**src/rtl/ldseq.sv**
```systemverilog
// ldseq: load sequencer issuing one-hot bank load strobes, immediately or deferred to the next frame event.
// Define LDSEQ_PEND_EN to add a one-entry pending buffer behind the staging register.
module ldseq (
    input  logic        clk,
    input  logic        resetl,
    input  logic        wr_req,
    input  logic [2:0]  wr_addr,
    input  logic [15:0] wr_data,
    input  logic        wr_defer,
    output logic        wr_rdy,
    input  logic        frame,
    output logic [7:0]  ld,
    output logic [15:0] ld_d,
    output logic        busy,
    output logic        pend
);
    typedef enum logic [1:0] {IDLE, WAIT, LOAD} state_t;
    state_t      state, nxt_state;
    logic [2:0]  stg_addr, nxt_addr;
    logic [15:0] stg_data, nxt_data;
    logic        frame_q;
    logic        accept;
    logic        frame_ev;
    assign accept   = wr_req & wr_rdy;
    // a frame held high for several cycles counts as one event
    assign frame_ev = frame & ~frame_q;
    assign busy     = state != IDLE;
    assign ld       = (state == LOAD) ? 8'd1 << stg_addr : 8'd0;
`ifdef LDSEQ_PEND_EN
    logic        pend_q, nxt_pend;
    logic [2:0]  p_addr, nxt_p_addr;
    logic [15:0] p_data, nxt_p_data;
    logic        p_defer, nxt_p_defer;
    assign pend   = pend_q;
    assign wr_rdy = (state == IDLE) | ~pend_q;
`else
    assign pend   = 1'b0;
    assign wr_rdy = state == IDLE;
`endif
    always_comb begin
        nxt_state = state;
        nxt_addr  = stg_addr;
        nxt_data  = stg_data;
`ifdef LDSEQ_PEND_EN
        nxt_pend    = pend_q;
        nxt_p_addr  = p_addr;
        nxt_p_data  = p_data;
        nxt_p_defer = p_defer;
`endif
        case (state)
            IDLE: begin
                if (accept) begin
                    nxt_addr  = wr_addr;
                    nxt_data  = wr_data;
                    nxt_state = wr_defer ? WAIT : LOAD;
                end
            end
            WAIT: begin
                if (frame_ev) nxt_state = LOAD;
`ifdef LDSEQ_PEND_EN
                if (accept) begin
                    nxt_pend    = 1'b1;
                    nxt_p_addr  = wr_addr;
                    nxt_p_data  = wr_data;
                    nxt_p_defer = wr_defer;
                end
`endif
            end
            LOAD: begin
                nxt_state = IDLE;
`ifdef LDSEQ_PEND_EN
                // staging frees this edge, so the next write follows with no idle gap
                if (pend_q) begin
                    nxt_addr  = p_addr;
                    nxt_data  = p_data;
                    nxt_state = p_defer ? WAIT : LOAD;
                    nxt_pend  = 1'b0;
                end else if (accept) begin
                    nxt_addr  = wr_addr;
                    nxt_data  = wr_data;
                    nxt_state = wr_defer ? WAIT : LOAD;
                end
`endif
            end
            default: nxt_state = IDLE;
        endcase
    end
    always_ff @(posedge clk or negedge resetl) begin
        if (!resetl) begin
            state    <= IDLE;
            stg_addr <= 3'd0;
            stg_data <= 16'd0;
            ld_d     <= 16'd0;
            frame_q  <= 1'b0;
        end else begin
            state    <= nxt_state;
            stg_addr <= nxt_addr;
            stg_data <= nxt_data;
            frame_q  <= frame;
            if (nxt_state == LOAD) ld_d <= nxt_data;
        end
    end
`ifdef LDSEQ_PEND_EN
    always_ff @(posedge clk or negedge resetl) begin
        if (!resetl) begin
            pend_q  <= 1'b0;
            p_addr  <= 3'd0;
            p_data  <= 16'd0;
            p_defer <= 1'b0;
        end else begin
            pend_q  <= nxt_pend;
            p_addr  <= nxt_p_addr;
            p_data  <= nxt_p_data;
            p_defer <= nxt_p_defer;
        end
    end
`endif
endmodule
```
**config.mk**
```make
export PLATFORM = ihp-sg13g2
export DESIGN_NAME = ldseq
export DESIGN_NICKNAME = d
export VERILOG_FILES = /design/src/rtl/ldseq.sv
export SDC_FILE = /design/constraint.sdc
export NUM_CORES = 1
export LEC_CHECK = 0
export BUFFER_PORTS_ARGS = -buffer_cell sg13g2_buf_2
export CORE_ASPECT_RATIO = 1.2
export CORE_MARGIN = 35
export CORE_UTILIZATION = 51
export CTS_CLUSTER_SIZE = 8
export DETAILED_ROUTE_END_ITERATION = 12
export GPL_ROUTABILITY_DRIVEN = 0
export PLACE_DENSITY = 0.81
export SYNTH_ARGS = -nofsm -noshare
export SYNTH_HDL_FRONTEND = slang
export SYNTH_SLANG_ARGS = --single-unit
```
**constraint.sdc**
```tcl
create_clock -name clk -period 1.34 [get_ports clk]
set_input_delay 0.268 -clock clk [delete_from_list [all_inputs] [get_ports clk]]
set_output_delay 0.268 -clock clk [all_outputs]
set_load 0.05 [all_outputs]
```
==> impl_metrics.toml, run 1 <==
[min_path]
min_path_type = "in2reg"

[clocking]
cts_root_buf = "buf_4"
cts_sinks = 38
clk_pin_slew_ns = 0.04
clockBufferDepth = 2
htree_num_levels = 3
holdBufCountCts = 0
clk_latency_ns = 0.21
cts_tree = "built"
numCtsBuffers = 9

[setup_path]
critical_path_buf_inv_count = 1
cp_slowest_stage_delay_ns = 0.23
required_ns = 1.07
setup.worst_path.end_class = "output pin"
start_kind = "flip-flop"
crit_path_max_fanout = 4
cpMaxStageDelayCell = "dfrbpq_1"
worst-setup-path-type = "reg2out"
cp_top_family = "simple AND/OR/NAND/NOR gates"
path_cells = "nor2b_2 > nand2b_1 > nor3_2 > buf_4"
cp.arrival_ns = 0.97

[routing]
drc_errors = 0
drtAntennaViolNets = 0
drtIter0Drc = 45
wirelength_um = 5707
vias_per_cell = 5.690
dr.pass1.iters = 4
post_drt_wl_per_cell_um = 33.97
vias = 956

[yosys]
syn_area_per_cell_um2 = 27.80
synth-xor-area-share_pct = 0
yosys-mux-area-fraction_pct = 22.78
synth_area_leaders = "dfrbpq_1, mux2_1, mux2_2, nor2_1, buf_8"
synth_cells = 102
synth_comb_area_leader = "multiplexers"
netlist.area_leader.share_pct = 65.64
synth-simple-area-share_pct = 6.718
ys_seq_area_share_pct = 65.64
synth_common_cells = "dfrbpq_1, mux2_1, nor2_1"
ys_ff_latch = 38
synth_warnings = 1
synth_nets = 126
yosysTopAreaCell = "dfrbpq_1"
synth_area_mm2 = 0.002836
synth-compound-area-share_pct = 0.8944
synth_cell_type_count = 20
synth_most_common_cell = "dfrbpq_1"
synth_top_flop_cell = "dfrbpq_1"

[floorplan]
core_mm2 = 0.005117
num_io_pins = 51
nWellTaps = 0
die_area_mm2 = 0.02094
die_w_um = 138.1
initial_utilization_pct = 55.43
die_h_um = 151.7
rows = 20

[placed_design]
portBuffers = 49
dp_slack_ns = 0.1649
hpwl_um = 4759
place_area_mm2 = 0.003264

[status]
outcome = "finished, final reports clean"

[flow_run]
max_cap_violations = 0

[pwr]
pwr-share-clk_pct = 12.3
powerDensity_mw_per_mm2 = 1167
ir_worst_vdd_mv = 6.770
pwr-share-comb_pct = 30.3
netSwitchingPower_uw = 1108
power_uw = 3993
seqPwrFrac_pct = 57.4
intPower_uw = 2885
p_leak_uw = 0.1310
switching_share_pct = 27.74

[timing]
fin_ws_ns = 0.1021
slew_headroom_pct = 90.98
min_period_ns = 1.238
tightest_slew_ns = 0.2262
rsz0062_at_grt = "false"
setup_tns_ns = 0
hold_viol = 0
drv_fanout = 0
setup_viol = 0
fin_worst_skew_ns = 0.003770
slew_violations = 0
fmax_mhz = 807.8
timing.final.crit_share_pct = 92.38

[grt]
grt_pass1_vias = 1117
grt_pass1_wl_um = 8481
grt_usage_pct = 3.789
antenna_found_initial = 0
overflow = 0
grt_max_degree = 9

[final_layout]
area_growth_pct = 20.67
final_layout_size_suffix_gt1_share_pct = 44.05
antennaDiodeCount = 0
final_area_mm2 = 0.003422
fill_cells = 232
fin_nets = 192
[per-layer routing]
| layer | vias up | wire, um | GRT usage [%] |
|---|---|---|---|
| Metal5 | - | 0 | 0 |
| Metal4 | 0 | 14 | 0 |
| Metal3 | 6 | 2405 | 5.713 |
| Metal2 | 437 | 3287 | 9.867 |
| Metal1 | 513 | - | - |
[power by group through the flow]
stage | Sequential [uW] | Clock [uW] | Combinational (uW)
CTS | 2300 | 502 | 1240
global placement | 2300 | 0 | 1210
detailed placement | 2310 | 0 | 1240
finish | 2290 | 491 | 1210
global route | 2330 | 536 | 1300
floorplan | 2660 | 0 | 518
[through the flow]
step                util [%]  hold WS, ns  std cells
floorplan                  -       0.2778        102
global placement       63.79       0.2941        157
detailed placement     63.79       0.3011        157
CTS                    66.56       0.1513        168
global route           66.88       0.1396        168
finish                 66.88       0.1614        168
[logic make-up (layout without fill, tap and decap cells)]
logic type / after synthesis / count (layout)
multiplexers: 35 / 35
AND/OR/NAND/NOR: 21 / 21
AO/OA/AOI/OAI: 2 / 2
other: 1 / 1
flip-flops: 38 / 38
buffers and inverters: 5 / 71
[flip-flops by register name, summed over array words and instances, names as in the netlist]
name      flops
stg_addr      3
frame_q       1
state         2
ld_d         16
stg_data     16
[what timing repair did]
action,4_1_cts,5_1_grt
endpoints found under the setup margin,0,3
endpoints found under the hold margin,0,0
gates resized for setup,0,3
setup buffers,0,0
[placed cells by master (no fill, tap or decap), drive strengths merged]
master,instances
buf,68
dfrbpq,38
mux2,35
nor2,8
nand2b,5
inv,3
nand2,3
nor2b,2
nor3,2
a22oi,1
nand3b,1
a21oi,1
tielo,1
[path summary, 6_finish.rpt]
path	startpoint	endpoint	slack [ns]	cells after the start
setup reg to reg	state[0]	ld_d[4]	0.28	4
hold reg to reg	state[1]	state[1]	0.32	1
hold / removal	frame	frame_q	0.16	1
setup / recovery	state[1]	ld[0]	0.10	4
min in group asynchronous	resetl	stg_data[6]	0.29	1
max in group asynchronous	resetl	ld_d[0]	0.68	3
[area by class of cell]
| type | count | area [um2] | share of cell area [%] |
|---|---|---|---|
| clock buffer | 9 | 130.6 | 3.818 |
| clock inverter | 2 | 10.89 | 0.3181 |
| inverter | 1 | 5.443 | 0.1591 |
| multi-input combinational | 58 | 872.7 | 25.50 |
| sequential | 38 | 1862 | 54.40 |
| tie | 1 | 7.258 | 0.2121 |
| timing repair buffer | 59 | 533.4 | 15.59 |
(Power assumes the default switching activity.)
==> run 2, diff against run 1 <==
==> constraint.sdc (replaced) <==
create_clock -name clk -period 1.4 [get_ports clk]
set_input_delay 0.28 -clock clk [delete_from_list [all_inputs] [get_ports clk]]
set_output_delay 0.28 -clock clk [all_outputs]
set_load 0.05 [all_outputs]
==> run 2 against run 1 <==
Against the previous run:
- count of clock-buffer cells in the layout is the same
- register-to-register slack improved by 0.05 ns
- global-route usage increased by 0.074 points
- utilization stayed put
- first-iteration DRC count increased by 84%
- non-clock buffer count stayed put
- power down 3.8%
- hold slack improved by 0.0057 ns
==> impl_metrics.toml, run 2 (synthesis results as in run 1) <==
[pwr]
switching_share_pct = 28.06
p_leak_uw = 0.1320
power_uw = 3840
netSwitchingPower_uw = 1078
powerDensity_mw_per_mm2 = 1122
pwr-share-comb_pct = 30.5
ir_worst_vdd_mv = 5.740
pwr-share-clk_pct = 12.3
intPower_uw = 2763
seqPwrFrac_pct = 57.2

[setup_path]
start_kind = "flip-flop"
cpMaxStageDelayCell = "dfrbpq_1"
setup.worst_path.end_class = "output pin"
cp_slowest_stage_delay_ns = 0.23
path_cells = "nor2b_2 > nand2_1 > nor3_1 > buf_4"
cp_num_cells = 4
worst-setup-path-type = "reg2out"
rrSetupSlack_ns = 0.33
required_ns = 1.12
crit_path_max_fanout = 4
rr_worst_depth = 5
reg2reg_from = "state[0]"
critical_path_buf_inv_count = 1
cp_top_family = "simple AND/OR/NAND/NOR gates"
cp-startpoint = "state[1]"
r2r-end = "ld_d[1]"
endpoint = "ld[2]"
cp.arrival_ns = 1.02

[floorplan]
nWellTaps = 0
die_area_mm2 = 0.02094
die_w_um = 138.1
num_io_pins = 51
core_mm2 = 0.005117
initial_utilization_pct = 55.43
die_h_um = 151.7
rows = 20

[timing]
setup_viol = 0
slew_headroom_pct = 91.00
fmax_mhz = 771.9
fin_worst_skew_ns = 0.003715
drv_fanout = 0
setup_tns_ns = 0
slew_violations = 0
timing.final.crit_share_pct = 92.54
rsz0062_at_grt = "false"
hold_viol = 0
tightest_slew_ns = 0.2256
min_period_ns = 1.296

[routing]
post_drt_wl_per_cell_um = 35.62
drtIter0Drc = 83
vias_per_cell = 5.738
wirelength_um = 5984
vias = 964
wl_metal4_um = 22
top_layer_used = "Metal4"
drtAntennaViolNets = 0
dr_wl_metal3_um = 2368
wl_metal2_um = 3594
drc_errors = 0
dr.pass1.iters = 3

[final_layout]
fin_cells = 168
final_cell_mix = "buf_2, dfrbpq_1, mux2_1, buf_4, nor2_1"
top_regs = "ld_d x16, stg_data x16, stg_addr x3"
final_common_cell = "buf_2"
fin_nets = 192
antennaDiodeCount = 0
final_layout_size_suffix_gt1_share_pct = 44.05
area_growth_pct = 20.67
final_area_mm2 = 0.003422
fin_util_pct = 66.88

[clocking]
cts_sinks = 38
clk_latency_ns = 0.22
numCtsBuffers = 9
clockBufferDepth = 2
clk_pin_slew_ns = 0.04
holdBufCountCts = 0
htree_num_levels = 3
cts_root_buf = "buf_4"
cts_tree = "built"

[status]
outcome = "finished, final reports clean"

[grt]
antenna_found_initial = 0
overflow = 0
grt_usage_pct = 3.863
grt_pass1_wl_um = 8488
grt_max_degree = 9
grt_pass1_vias = 1072

[min_path]
min_path_type = "in2reg"
hold_start = "frame"

[flow_run]
max_cap_violations = 0

[placed_design]
portBuffers = 49
place_inst = 157
hpwl_um = 4989
place_area_mm2 = 0.003266
[run 2: final cells by class]
class	instances	area, um2
fillers	232	1695
repair buffers	59	540.7
inverters	1	5.443
flip-flops and latches	38	1862
multi-input cells	58	865.5
tie cells	1	7.258
clock buffers	9	130.6
clock inverters	2	10.89
[run 2: worst min-delay path by stage]
stage                           to  slack [ns]  cells past startpoint
after floorplan           state[0]        0.28                      1
after global placement    state[0]        0.29                      1
after detailed placement  state[0]        0.31                      1
after CTS                  frame_q        0.16                      1
after global routing       frame_q        0.15                      1
final                      frame_q        0.17                      1
[run 2: repair_timing]
action | CTS | global route
hold endpoints to repair | 0 | 0
endpoints found under the setup margin | 0 | 2
gates resized for setup | 0 | 3
setup buffers | 0 | 0
[run 2: metal layers]
| metal | global-route usage, % | vias up |
|---|---|---|
| Metal2 | 10.51 | 450 |
| Metal5 | 0 | - |
| Metal1 | - | 512 |
| Metal4 | 0 | 0 |
| Metal3 | 5.464 | 2 |
[run 2: per-stage QoR]
step                hold slack, ns  worst slack, ns
CTS                         0.1594          0.05233
global placement            0.2898           0.2760
global route                0.1461          0.01121
detailed placement          0.3069           0.2385
finish                      0.1671           0.1045
floorplan                   0.2778           0.1781
[run 2: power groups by stage]
stage	registers (uW)	logic [uW]	clock network, uW
finish	2200	1170	471
global route	2230	1240	512
CTS	2200	1200	478
detailed placement	2220	1190	0
global placement	2200	1170	0
floorplan	2550	496	0
==> run 3, diff against run 2 <==
--- a/config.mk
+++ b/config.mk
@@ -5,9 +5,9 @@
 export SDC_FILE = /design/constraint.sdc
 export NUM_CORES = 1
 export LEC_CHECK = 0
-export BUFFER_PORTS_ARGS = -buffer_cell sg13g2_buf_2
+export BUFFER_PORTS_ARGS = -buffer_cell sg13g2_buf_1
 export CORE_ASPECT_RATIO = 1.2
-export CORE_MARGIN = 35
+export CORE_MARGIN = 30
 export CORE_UTILIZATION = 51
 export CTS_CLUSTER_SIZE = 8
 export DETAILED_ROUTE_END_ITERATION = 12
==> run 3 against run 2 <==
Against the previous run:
- clock power decreased by 2%
- fmax decreased by 1.0%
- flip-flop and latch count unchanged
- hold slack improved by 0.0046 ns
- sequential power about the same
- global-route usage increased by 0.35 points
- utilization decreased by 4.8 points
- sequential share of layout area increased by 1.4 points
- final area decreased by 2.5%
- via count decreased by 1.5%
- combinational power decreased by 7%
- cell count increased by 1.2%
==> impl_metrics.toml, run 3 (synthesis results as in run 1) <==
[pwr]
netSwitchingPower_uw = 1044
pwr-share-comb_pct = 29.1
switching_share_pct = 27.93
ir_worst_vdd_mv = 8.826
powerDensity_mw_per_mm2 = 1122
p_leak_uw = 0.1505
intPower_uw = 2696
seqPwrFrac_pct = 58.5
pwr-share-clk_pct = 12.4

[routing]
drtIter0Drc = 48
vias = 950
drtAntennaViolNets = 0
post_drt_wl_per_cell_um = 31.40
dr.pass1.iters = 4
drc_errors = 0
wirelength_um = 5338
vias_per_cell = 5.588

[timing]
fmax_mhz = 763.8
fin_worst_skew_ns = 0.004523
setup_viol = 0
slew_violations = 0
timing.final.crit_share_pct = 93.51
slew_headroom_pct = 90.25
min_period_ns = 1.309
drv_fanout = 0
setup_tns_ns = 0
tightest_slew_ns = 0.2446
hold_viol = 0
fin_ws_ns = 0.09083
rsz0062_at_grt = "false"

[floorplan]
rows = 21
nWellTaps = 0
die_w_um = 128.1
die_area_mm2 = 0.01815
die_h_um = 141.7
num_io_pins = 51
core_mm2 = 0.005372
initial_utilization_pct = 52.79

[final_layout]
final_common_cell = "buf_1"
fill_cells = 258
top_regs = "ld_d x16, stg_data x16, stg_addr x3"
antennaDiodeCount = 0
final_layout_size_suffix_gt1_share_pct = 16.47
seq_area_mm2 = 0.001862
final_cell_mix = "buf_1, dfrbpq_1, mux2_1, buf_4, buf_2"
fin_nets = 194
area_growth_pct = 17.59
multi_input_area_um2 = 861.8

[clocking]
clockBufferDepth = 2
holdBufCountCts = 0
cts_root_buf = "buf_4"
clk_pin_slew_ns = 0.04
postCtsSetupBuffers = 0
clk_latency_ns = 0.22
htree_num_levels = 3
cts_tree = "built"
cts_resized = 0
numCtsBuffers = 9
cts_sinks = 38

[setup_path]
cp_top_family = "simple AND/OR/NAND/NOR gates"
cp_slowest_stage_delay_ns = 0.23
start_kind = "flip-flop"
cpMaxStageDelayCell = "dfrbpq_1"
path_cells = "nor2b_1 > nand2b_1 > nor2_1 > buf_1"
crit_path_max_fanout = 4
worst-setup-path-type = "reg2out"
critical_path_buf_inv_count = 1
setup.worst_path.end_class = "output pin"
cp.arrival_ns = 1.03
required_ns = 1.12

[grt]
grt_pass1_wl_um = 7819
overflow = 0
grt_usage_pct = 4.214
grt_max_degree = 9
grt_pass1_vias = 1076
antenna_found_initial = 0

[flow_run]
max_cap_violations = 0

[placed_design]
portBuffers = 49
dp_slack_ns = 0.2376
hpwl_um = 4446

[min_path]
min_path_type = "in2reg"

[status]
outcome = "finished, final reports clean"
run 3: cell type report:
cell class / count / share of cell area, %
sequential: 38 / 55.82
multi-input combinational: 58 / 25.84
timing repair buffer: 61 / 13.71
clock buffer: 9 / 3.917
clock inverter: 2 / 0.3264
tie: 1 / 0.2176
inverter: 1 / 0.1632
run 3: stage by stage:
stage          hold slack, ns  utilization, %  total power, uW  cell area [um2]  std cells
2_1_floorplan          0.2778               -             3047             2836        102
3_3_place_gp           0.3016           59.30             3278             3186        159
3_5_place_dp           0.3098           59.30             3317             3186        159
4_1_cts                0.1615           61.94             3789             3328        170
5_1_grt                0.1526           62.07             3908             3335        170
6_report               0.1717           62.07             3740             3335        170
run 3: path summary, 6_finish.rpt:
path	startpoint	slack (ns)	endpoint	cells after the start
max	state[1]	0.09	ld[1]	4
min	frame	0.17	frame_q	1
max reg2reg	state[0]	0.32	ld_d[2]	5
min reg2reg	ld_d[12]	0.32	ld_d[12]	1
max in group asynchronous	resetl	0.67	stg_data[1]	3
min in group asynchronous	resetl	0.36	ld_d[11]	1
run 3: metal layers:
layer   GRT usage (%)  routed length [um]  vias up
Metal2          9.813                2764      418
Metal5              0                   0        -
Metal4              0                  38        0
Metal3          7.291                2535       10
Metal1              -                   -      522
run 3: power groups by stage:
stage | Combinational, uW | Sequential [uW] | Clock (uW)
2_1_floorplan | 496 | 2550 | 0
3_3_place_gp | 1090 | 2190 | 0
3_5_place_dp | 1110 | 2210 | 0
4_1_cts | 1110 | 2200 | 482
5_1_grt | 1160 | 2220 | 524
6_report | 1090 | 2190 | 463
